### src/rtl/seg7_pkg.sv
// Shared 7-segment glyph table (active-low, bit0=a .. bit6=g) and decoded digit codes.
package seg7_pkg;

  localparam logic [6:0] SEG_0     = 7'b1000000;
  localparam logic [6:0] SEG_1     = 7'b1111001;
  localparam logic [6:0] SEG_2     = 7'b0100100;
  localparam logic [6:0] SEG_3     = 7'b0110000;
  localparam logic [6:0] SEG_4     = 7'b0011001;
  localparam logic [6:0] SEG_5     = 7'b0010010;
  localparam logic [6:0] SEG_6     = 7'b0000010;
  localparam logic [6:0] SEG_7     = 7'b1111000;
  localparam logic [6:0] SEG_8     = 7'b0000000;
  localparam logic [6:0] SEG_9     = 7'b0011000;
  localparam logic [6:0] SEG_BLANK = 7'b1111111;

  localparam logic [3:0] DIG_BLANK = 4'hF;
  localparam logic [3:0] DIG_BAD   = 4'hE;

  typedef struct packed {
    logic       err;
    logic [3:0] code;
  } glyph_t;

endpackage

### src/rtl/seg7_pattern_encoder.sv
// Combinational reverse lookup: active-low segment pattern -> BCD code plus illegal-glyph flag.
module seg7_pattern_encoder
  import seg7_pkg::*;
(
  input  logic [6:0] seg_n_i,
  output glyph_t     glyph_o
);

  always_comb begin
    glyph_o = '{err: 1'b1, code: DIG_BAD};
    case (seg_n_i)
      SEG_0:     glyph_o = '{err: 1'b0, code: 4'd0};
      SEG_1:     glyph_o = '{err: 1'b0, code: 4'd1};
      SEG_2:     glyph_o = '{err: 1'b0, code: 4'd2};
      SEG_3:     glyph_o = '{err: 1'b0, code: 4'd3};
      SEG_4:     glyph_o = '{err: 1'b0, code: 4'd4};
      SEG_5:     glyph_o = '{err: 1'b0, code: 4'd5};
      SEG_6:     glyph_o = '{err: 1'b0, code: 4'd6};
      SEG_7:     glyph_o = '{err: 1'b0, code: 4'd7};
      SEG_8:     glyph_o = '{err: 1'b0, code: 4'd8};
      SEG_9:     glyph_o = '{err: 1'b0, code: 4'd9};
      SEG_BLANK: glyph_o = '{err: 1'b0, code: DIG_BLANK};
      default:   glyph_o = '{err: 1'b1, code: DIG_BAD};
    endcase
  end

endmodule

### src/rtl/seg7_scan_decoder.sv
// Recovers BCD digits from a multiplexed active-low 7-seg bus; debounces each strobe
// period and emits one parallel word per fully covered scan frame.
module seg7_scan_decoder
  import seg7_pkg::*;
#(
  parameter int unsigned NUM_DIGITS    = 4,
  parameter int unsigned STABLE_CYCLES = 4,
  parameter int unsigned CNT_W         = 8
) (
  input  logic                    clk,
  input  logic                    rst,
  input  logic [6:0]              seg_n,
  input  logic [NUM_DIGITS-1:0]   an_n,
  output logic [4*NUM_DIGITS-1:0] digits_out,
  output logic [NUM_DIGITS-1:0]   digit_err,
  output logic                    frame_valid,
  output logic                    scan_err
);

  localparam int unsigned      IN_W       = NUM_DIGITS + 7;
  localparam logic [CNT_W-1:0] ACCEPT_CNT = CNT_W'(STABLE_CYCLES - 1);

  logic [IN_W-1:0]                stage1_q, stage2_q;
  logic [CNT_W-1:0]               cnt_q, cnt_d;
  logic                           armed_q, armed_d;
  logic                           accept;
  logic [NUM_DIGITS-1:0]          sel, seen_q, seen_d;
  logic                           one_hot, multi, frame_done;
  logic [NUM_DIGITS-1:0][3:0]     slot_code_q, slot_code_d, digits_q;
  logic [NUM_DIGITS-1:0]          slot_err_q, slot_err_d, digit_err_q;
  logic                           frame_valid_q, scan_err_q;
  glyph_t                         glyph;

  seg7_pattern_encoder u_enc (
    .seg_n_i (stage1_q[6:0]),
    .glyph_o (glyph)
  );

  // Accept is judged on the counter's next value so the capture lands on the same edge
  // the counter reaches STABLE_CYCLES-1 (value sampled at edge E is taken at E+STABLE_CYCLES).
  always_comb begin
    cnt_d   = cnt_q;
    armed_d = armed_q;
    if (stage1_q != stage2_q) begin
      cnt_d   = '0;
      armed_d = 1'b1;
    end else if (cnt_q != '1) begin
      cnt_d = cnt_q + CNT_W'(1);
    end
    accept = armed_d && (cnt_d == ACCEPT_CNT);
    if (accept) armed_d = 1'b0;
  end

  always_comb begin
    sel        = ~stage1_q[IN_W-1:7];
    one_hot    = (sel != '0) && ((sel & (sel - NUM_DIGITS'(1))) == '0);
    multi      = (sel != '0) && !one_hot;
    frame_done = &seen_q;
  end

  always_comb begin
    seen_d      = frame_done ? '0 : seen_q;
    slot_code_d = slot_code_q;
    slot_err_d  = slot_err_q;
    if (accept && one_hot) begin
      seen_d = seen_d | sel;
      for (int unsigned i = 0; i < NUM_DIGITS; i++) begin
        if (sel[i]) begin
          slot_code_d[i] = glyph.code;
          slot_err_d[i]  = glyph.err;
        end
      end
    end
  end

  always_ff @(posedge clk) begin
    if (rst) begin
      stage1_q      <= {{NUM_DIGITS{1'b1}}, SEG_BLANK};
      stage2_q      <= {{NUM_DIGITS{1'b1}}, SEG_BLANK};
      cnt_q         <= '0;
      armed_q       <= 1'b0;
      seen_q        <= '0;
      slot_code_q   <= {NUM_DIGITS{DIG_BLANK}};
      slot_err_q    <= '0;
      digits_q      <= {NUM_DIGITS{DIG_BLANK}};
      digit_err_q   <= '0;
      frame_valid_q <= 1'b0;
      scan_err_q    <= 1'b0;
    end else begin
      stage1_q      <= {an_n, seg_n};
      stage2_q      <= stage1_q;
      cnt_q         <= cnt_d;
      armed_q       <= armed_d;
      seen_q        <= seen_d;
      slot_code_q   <= slot_code_d;
      slot_err_q    <= slot_err_d;
      frame_valid_q <= frame_done;
      scan_err_q    <= accept && multi;
      if (frame_done) begin
        digits_q    <= slot_code_q;
        digit_err_q <= slot_err_q;
      end
    end
  end

  assign digits_out  = digits_q;
  assign digit_err   = digit_err_q;
  assign frame_valid = frame_valid_q;
  assign scan_err    = scan_err_q;

endmodule

### config.mk
export PLATFORM = ihp-sg13g2
export DESIGN_NAME = seg7_scan_decoder
export DESIGN_NICKNAME = d
export VERILOG_FILES = /design/src/rtl/seg7_pkg.sv /design/src/rtl/seg7_pattern_encoder.sv /design/src/rtl/seg7_scan_decoder.sv
export SDC_FILE = /design/constraint.sdc
export NUM_CORES = 1
export LEC_CHECK = 0
export ABC_AREA = 1
export BUFFER_PORTS_ARGS = -buffer_cell sg13g2_buf_2
export CORE_ASPECT_RATIO = 1.25
export CORE_UTILIZATION = 50
export CTS_CLUSTER_DIAMETER = 150
export DETAILED_ROUTE_END_ITERATION = 10
export GPL_TIMING_DRIVEN = 0
export HOLD_SLACK_MARGIN = 0.05
export PLACE_DENSITY = 0.8
export SLEW_MARGIN = 20
export SYNTH_ARGS = -nofsm -noshare
export SYNTH_HDL_FRONTEND = slang
export SYNTH_SLANG_ARGS = --single-unit
### constraint.sdc
create_clock -name clk -period 4.2 [get_ports clk]
set_clock_uncertainty 0.15 [all_clocks]
set_input_delay 0.42 -clock clk [delete_from_list [all_inputs] [get_ports clk]]
set_output_delay 0.42 -clock clk [all_outputs]
set_load 0.01 [all_outputs]
==> results of run 1 <==
[cell usage after synthesis, drive strengths merged]
library cell   n
xor2           1
nand2b        16
and3           1
nand2         74
nor4           1
o21ai         26
nor3           6
tiehi          1
and2           1
xnor2         10
a21o           1
dfrbpq        77
buf           13
nand3         47
a21oi         32
inv           41
nand4          3
nor2b          7
nor2          20
[cells in the final DEF (no fill, tap or decap), types with 2 or more instances in the layout]
cell and count:
a21oi_1 32, buf_1 22, buf_2 36, buf_8 18, dfrbpq_1 77, inv_1 40, inv_2 4, nand2_1 65
nand2_2 9, nand2b_1 16, nand3_1 47, nand4_1 3, nor2_1 19, nor2b_1 2, nor2b_2 5, nor3_1 5
o21ai_1 26, tiehi 77, xnor2_1 10
[critical path, stage by stage, from the launching register on]
cell      delay, ns
dfrbpq_1       0.25
xnor2_1        0.12
nand2_1        0.08
nor2_1         0.08
nand3_1        0.17
nor2b_2        0.07
nand3_1        0.14
nor3_2         0.31
buf_8          0.16
buf_1          0.15
nand3_1        0.10
nand2_1        0.07
nor2b_2        0.04
[sequential cells by signal (all words and copies together), names as in the netlist]
name	cells
digit_err	4
armed_q	1
stage2_q	11
seen_q	4
digits_out	16
cnt_q	8
stage1_q	11
slot_code_q	16
slot_err_q	4
scan_err	1
frame_valid	1
[where the power goes]
group / switching, W / internal, W
logic: 0.0000326 / 0.0000161
registers: 0.00000556 / 0.000938
clock network: 0.000183 / 0.000289
total: 0.000221 / 0.00124
[cell families (layout without fill, tap and decap cells)]
| group | after synthesis | in the layout | synth area share (%) |
|---|---|---|---|
| other | 1 | 77 | 0.115 |
| flip-flops | 77 | 77 | 59.5 |
| XOR/XNOR | 11 | 11 | 2.52 |
| AO/OA/AOI/OAI | 59 | 59 | 8.50 |
| buffers and inverters | 54 | 121 | 5.70 |
| AND/OR/NAND/NOR | 176 | 176 | 23.6 |
[layout make-up]
| class | count | area, sq um | area share, % |
|---|---|---|---|
| inverters | 41 | 230 | 2.99 |
| clock inverters | 3 | 16.3 | 0.212 |
| multi-input cells | 246 | 2200 | 28.5 |
| flip-flops and latches | 77 | 3770 | 49.0 |
| plain buffers | 13 | 131 | 1.70 |
| repair buffers | 47 | 403 | 5.23 |
| clock buffers | 17 | 392 | 5.09 |
| tie cells | 77 | 559 | 7.26 |
[layer usage]
| metal | track usage (%) | wire [microns] |
|---|---|---|
| Metal5 | 0 | 0 |
| Metal4 | 0 | 305 |
| Metal3 | 9.30 | 3790 |
| Metal2 | 18.6 | 5840 |
[path summary, 6_finish.rpt]
kind / start / endpoint / slack (ns) / depth (start not counted)
max: stage1_q[1] / slot_err_q[1] / 2.20 / 12
min: seg_n[5] / stage1_q[5] / 0.09 / 2
max reg2reg: stage1_q[1] / slot_err_q[1] / 2.20 / 12
min reg2reg: digits_out[11] / digits_out[11] / 0.15 / 2
[per-stage QoR]
| stage | setup slack, ns | cell area, sq um | hold WS, ns | power (W) |
|---|---|---|---|---|
| floorplan | 2.65 | 6890 | 0.132 | 0.000985 |
| global placement | 2.38 | 7200 | 0.138 | 0.000996 |
| detailed placement | 2.22 | 7290 | 0.141 | 0.000999 |
| CTS | 2.22 | 7700 | 0.0786 | 0.00147 |
| global route | 2.04 | 7700 | 0.0597 | 0.00151 |
| finish | 2.20 | 7700 | 0.0929 | 0.00146 |
==> impl_results.md, run 1 <==
* Status: complete, but fails checks
* Failing checks: max-fanout violations
* Post-DP HPWL at between 7000 and 8000 microns
* I/O Buffers at 34
* CTS root buf: buf_4
* Max-cap viol count at 0
* Synth top area cells: dfrbpq_1 (60%), nand2_1 (7.4%), nand3_1 (6.7%)
* Syn Std Cell Area at 0.00634 sq mm
* Pre-antenna DRT Iters at 4
* Vias per cell at 5.13
* Tap cells at 0
* Post-Synthesis Cells at 378
* Inserted Diodes at 0
* #FFs+latches synth at 77
* Slew at the pin closest to its max-slew limit at roughly 0.34 ns
* CTS buffer count at 17
* Setup violations, final at 0
* Syn_area_per_cell at between 15 and 20 sq um
* CTS tree: built
* Crit. End Element: flip-flop
* Vias after detailed routing at about 2700
* Core area at 0.0121 sq mm
* Sequential fraction of the synthesis area at 59.5%
* Crit path DAT at 2.07 ns
* Nets at 533
* Period utilization at 47.7%
* FMAX at between 400 and 500 MHz
* Final TNS setup at 0 ns
* GR Overflow Total at 0
* Synth unique cells at 26
* Fin crit period at 2.00 ns
* Row cnt at 32
* Layout cell share with drive strength beyond 1 at about 14%
* Worst-path clk slew at 0.03 ns
* Initial DRC Count at 121
* Pwr dens at 190 mW/mm^2
* Die Width at 136 microns
* Synth top area share at between 50% and 60%
* Yosys Warn Count at 1
* Critical path data required time at 4.27 ns
* Area delta synth->final at 21.5%
* Hold/Removal Path Class: in2reg
* CTS max path bufs at 2
* Die ar. at around 0.022 sq mm
* Leading area contributor after synthesis: dfrbpq_1
* Placed cells at 501
* DRT antenna net count at 0
* Routed wire length at 9940 microns
* Slew Viols, Final at 0
* I/O pins at 35
* Crit-path max FO at 8
* Initial core utilization at 52.2%
* Chip Height at 161 microns
* Final std cells w/o fill at 521
* Gpl congestion at 0.481
* DRC viols at 0
* Critical path launch point type: flip-flop
* H-tree depth at 4
* Clock Latency Late Sink at 0.33 ns
* Wire per inst at between 15 and 20 microns
* Fill count at a little over 600
* Initial antenna violation count at 0
* First-pass GRT wire length at 16600 microns
* Max-slew headroom at 86.5%
* # resized after CTS at 0
* Postcts setup bufs at 0
* Gr usage total at 6.76%
* Max-fanout violation count at 1
* Critical path class: reg2reg
* CTS Hold Buffers Added at 0
* Largest net degree at the start of global routing at 17
* VDD IR max at 3.34 mV
* RSZ-0062 raised after global routing: false
* Vias in the first global route at 2755
* P_leak at 320 nW
* Final hold vios at 0
* Clk sinks at 77
* Core Util, Final at 63.5%
(Power assumes the default switching activity.)
==> inputs of run 2 (changes only) <==
--- a/config.mk
+++ b/config.mk
@@ -5,7 +5,7 @@
 export SDC_FILE = /design/constraint.sdc
 export NUM_CORES = 1
 export LEC_CHECK = 0
-export ABC_AREA = 1
+export ABC_AREA = 0
 export BUFFER_PORTS_ARGS = -buffer_cell sg13g2_buf_2
 export CORE_ASPECT_RATIO = 1.25
 export CORE_UTILIZATION = 50
==> constraint.sdc (replaced) <==
create_clock -name clk -period 2.1 [get_ports clk]
set_clock_uncertainty 0.15 [all_clocks]
set_input_delay 0.21 -clock clk [delete_from_list [all_inputs] [get_ports clk]]
set_output_delay 0.21 -clock clk [all_outputs]
set_load 0.01 [all_outputs]
==> run 2 against run 1 <==
Compared with the run above:
- the flow still finishes with violations (max-fanout violations)
- die area rose by 2.9%
- clock power up 100%
- first-iteration DRC count up 25%
- setup slack got worse by 2.0 ns
- power grew 100%
- combinational power rose to 2.7 times the previous value
- design area up 5.9%
- sequential cell count stayed put
- largest cell class unchanged
- largest power group unchanged
- highest routed layer unchanged
==> impl_results.md, run 2 <==
* Status: complete, but fails checks
* Failing checks: max-fanout violations
* DRT antenna net count at 0
* Initial core utilization at between 50 and 60%
* Metal4 WL at 499 microns
* Critical path launch point type: flip-flop
* FMAX at 523 MHz
* Routed wire length on Metal3 at 3980 microns
* Post-synthesis simple-gate area fraction at 24.2%
* Gpl congestion at 0.470
* Comb power frac at under 10%
* P_leak at around 330 nW
* Largest net degree at the start of global routing at 17
* Chip Height at approximately 160 microns
* Largest family of logic cells by synthesized area: simple AND/OR/NAND/NOR gates
* CTS root buf: buf_4
* Ys flop type: dfrbpq_1
* Commonest cells after routing, fill and taps aside: dfrbpq_1 (77), tiehi (77), nand2_1 (54), or2_1 (37), buf_2 (37)
* Layout cell share with drive strength beyond 1 at 12.2%
* Initial DRC Count at roughly 150
* VDD IR max at around 3.5 mV
* Seq pwr share at 63.6%
* Net Switching at 0.000453 W
* Post-synthesis xor/xnor area fraction at about 3.7%
* Postcts setup bufs at 0
* Gr usage total at 6.94%
* First-pass GRT wire length at 17400 microns
* Syn Std Cell Area at 0.00658 sq mm
* Fin crit period at 1.91 ns
* RSZ-0062 raised after global routing: false
* Crit path DAT at 1.98 ns
* Pwr dens at 363 mW/mm^2
* Synth top area cells: dfrbpq_1 (57%), nand2_1 (6.0%), or2_1 (5.1%)
* Critical path class: reg2reg
* Max-cap viol count at 0
* Post-Synthesis Cells at 356
* Setup violations, final at 0
* I/O Buffers at 33
* Nets at 527
* Sequential fraction of the synthesis area at 57.3%
* Crit-path max FO at 8
* Tap cells at 0
* Multi-input gate area at 0.00257 sq mm
* Leading area contributor after synthesis: dfrbpq_1
* I/O pins at 35
* Syn_area_per_cell at 18.5 sq um
* CTS buffer count at 17
* Post-synth top cells: dfrbpq_1 (77), nand2_1 (54), or2_1 (37)
* Core area at approximately 0.013 sq mm
* GR Overflow Total at 0
* # resized after CTS at 0
* Fill count at 648
* Post-synthesis mux area share at 4.69%
* CTS Hold Buffers Added at 11
* Initial antenna violation count at 0
* Compound-cell area share of the yosys netlist at 6.45%
* DRC viols at 0
* Vias per cell at between 5 and 6
* CTS tree: built
* Max-fanout violation count at 1
* Area delta synth->final at 24.0%
* Most common cell in the netlist: dfrbpq_1
* Routed wire length at ~11000 microns
* Final hold vios at 0
* Power consumption at ~0.0030 W
* Yosys Warn Count at 1
* Register area at ~0.0038 sq mm
* Sw Share at 15.3%
* Inserted Diodes at 0
* Max-slew headroom at between 80% and 90%
* Pre-antenna DRT Iters at 4
* Row cnt at 33
* Wl on Metal2 at 6100 microns
* Vias after detailed routing at about 2800
* Synth top area share at 57.3%
* #FFs+latches synth at 77
* Critical path data required time at 2.17 ns
* Vias in the first global route at between 2000 and 3000
* CTS max path bufs at 2
* Final TNS setup at 0 ns
* Crit. End Element: flip-flop
* Clock Latency Late Sink at around 0.34 ns
* Pint at 0.00251 W
* Clk sinks at slightly below 80
* Max layer used: Metal4
* Wire per inst at 20.5 microns
* H-tree depth at 4
* Worst-path clk slew at 0.03 ns
* Slew at the pin closest to its max-slew limit at ~0.38 ns
* Post-DP HPWL at 8150 microns
* Clock power share at 32.0%
* Hold/Removal Path Class: in2reg
* Period utilization at between 90% and 100%
* Slew Viols, Final at 0
* Die ar. at 0.0225 sq mm
* Synth unique cells at 30
* Die Width at between 100 and 150 microns
## run 2: cell count changes after synthesis, sizes merged, moves of 9 or more
cell | before | now
and2 | 1 | 10
buf | 13 | 23
inv | 41 | 4
mux2 | 0 | 17
nand2 | 74 | 57
nand2b | 16 | 0
nand3 | 47 | 21
nor2 | 20 | 9
o21ai | 26 | 6
or2 | 0 | 37
## run 2: layout make-up
class | count | area share [%]
timing repair buffer | 63 | 7.56
sequential | 77 | 46.2
clock inverter | 3 | 0.200
multi-input combinational | 251 | 31.5
buffer | 23 | 2.54
clock buffer | 17 | 4.80
tie | 77 | 6.85
inverter | 4 | 0.267
## run 2: critical path: stages, from the launching register on
cell	delay, ns
dfrbpq_1	0.19
buf_8	0.08
buf_1	0.17
xnor2_1	0.13
nand3_1	0.16
nor4_2	0.26
buf_8	0.14
buf_1	0.16
nand2_2	0.18
mux2_1	0.18
## run 2: power by group through the flow
stage	Clock, W	Combinational [W]	Sequential [W]
6_report	0.000948	0.000130	0.00189
5_1_grt	0.00103	0.000147	0.00189
4_1_cts	0.000974	0.000127	0.00189
3_5_place_dp	0	0.000115	0.00190
3_3_place_gp	0	0.000105	0.00190
2_1_floorplan	0	0.0000830	0.00190
## run 2: metal layers
metal	vias to the layer above	global-route usage, %
Metal1	1514	-
Metal2	1199	19.6
Metal3	92	9.57
Metal4	0	0.0212
Metal5	-	0
## run 2: path summary, 6_finish.rpt
check / from / endpoint / slack (ns) / cells after the start
setup / recovery: stage1_q[2] / slot_code_q[6] / 0.19 / 9
hold / removal: rst / slot_code_q[5] / 0.10 / 4
setup reg to reg: stage1_q[2] / slot_code_q[6] / 0.19 / 9
hold reg to reg: slot_err_q[2] / digit_err[2] / 0.14 / 2
## run 2: logic make-up after synthesis
logic type,after synthesis
simple gates,174
flops,77
compound gates,43
buf+inv,27
xor+xnor,17
mux,17
other cells,1
## run 2: metrics by stage
stage / utilization (%) / cells / worst slack (ns) / hold WS (ns) / cell area (sq um)
after CTS: 64.0 / 515 / 0.183 / 0.0951 / 8160
after global placement: 58.3 / 465 / 0.579 / 0.136 / 7430
final: 64.0 / 515 / 0.187 / 0.105 / 8160
after floorplan: - / 432 / 0.754 / 0.121 / 7130
after detailed placement: 59.4 / 484 / 0.202 / 0.136 / 7570
after global routing: 64.0 / 515 / 0.0586 / 0.0823 / 8160
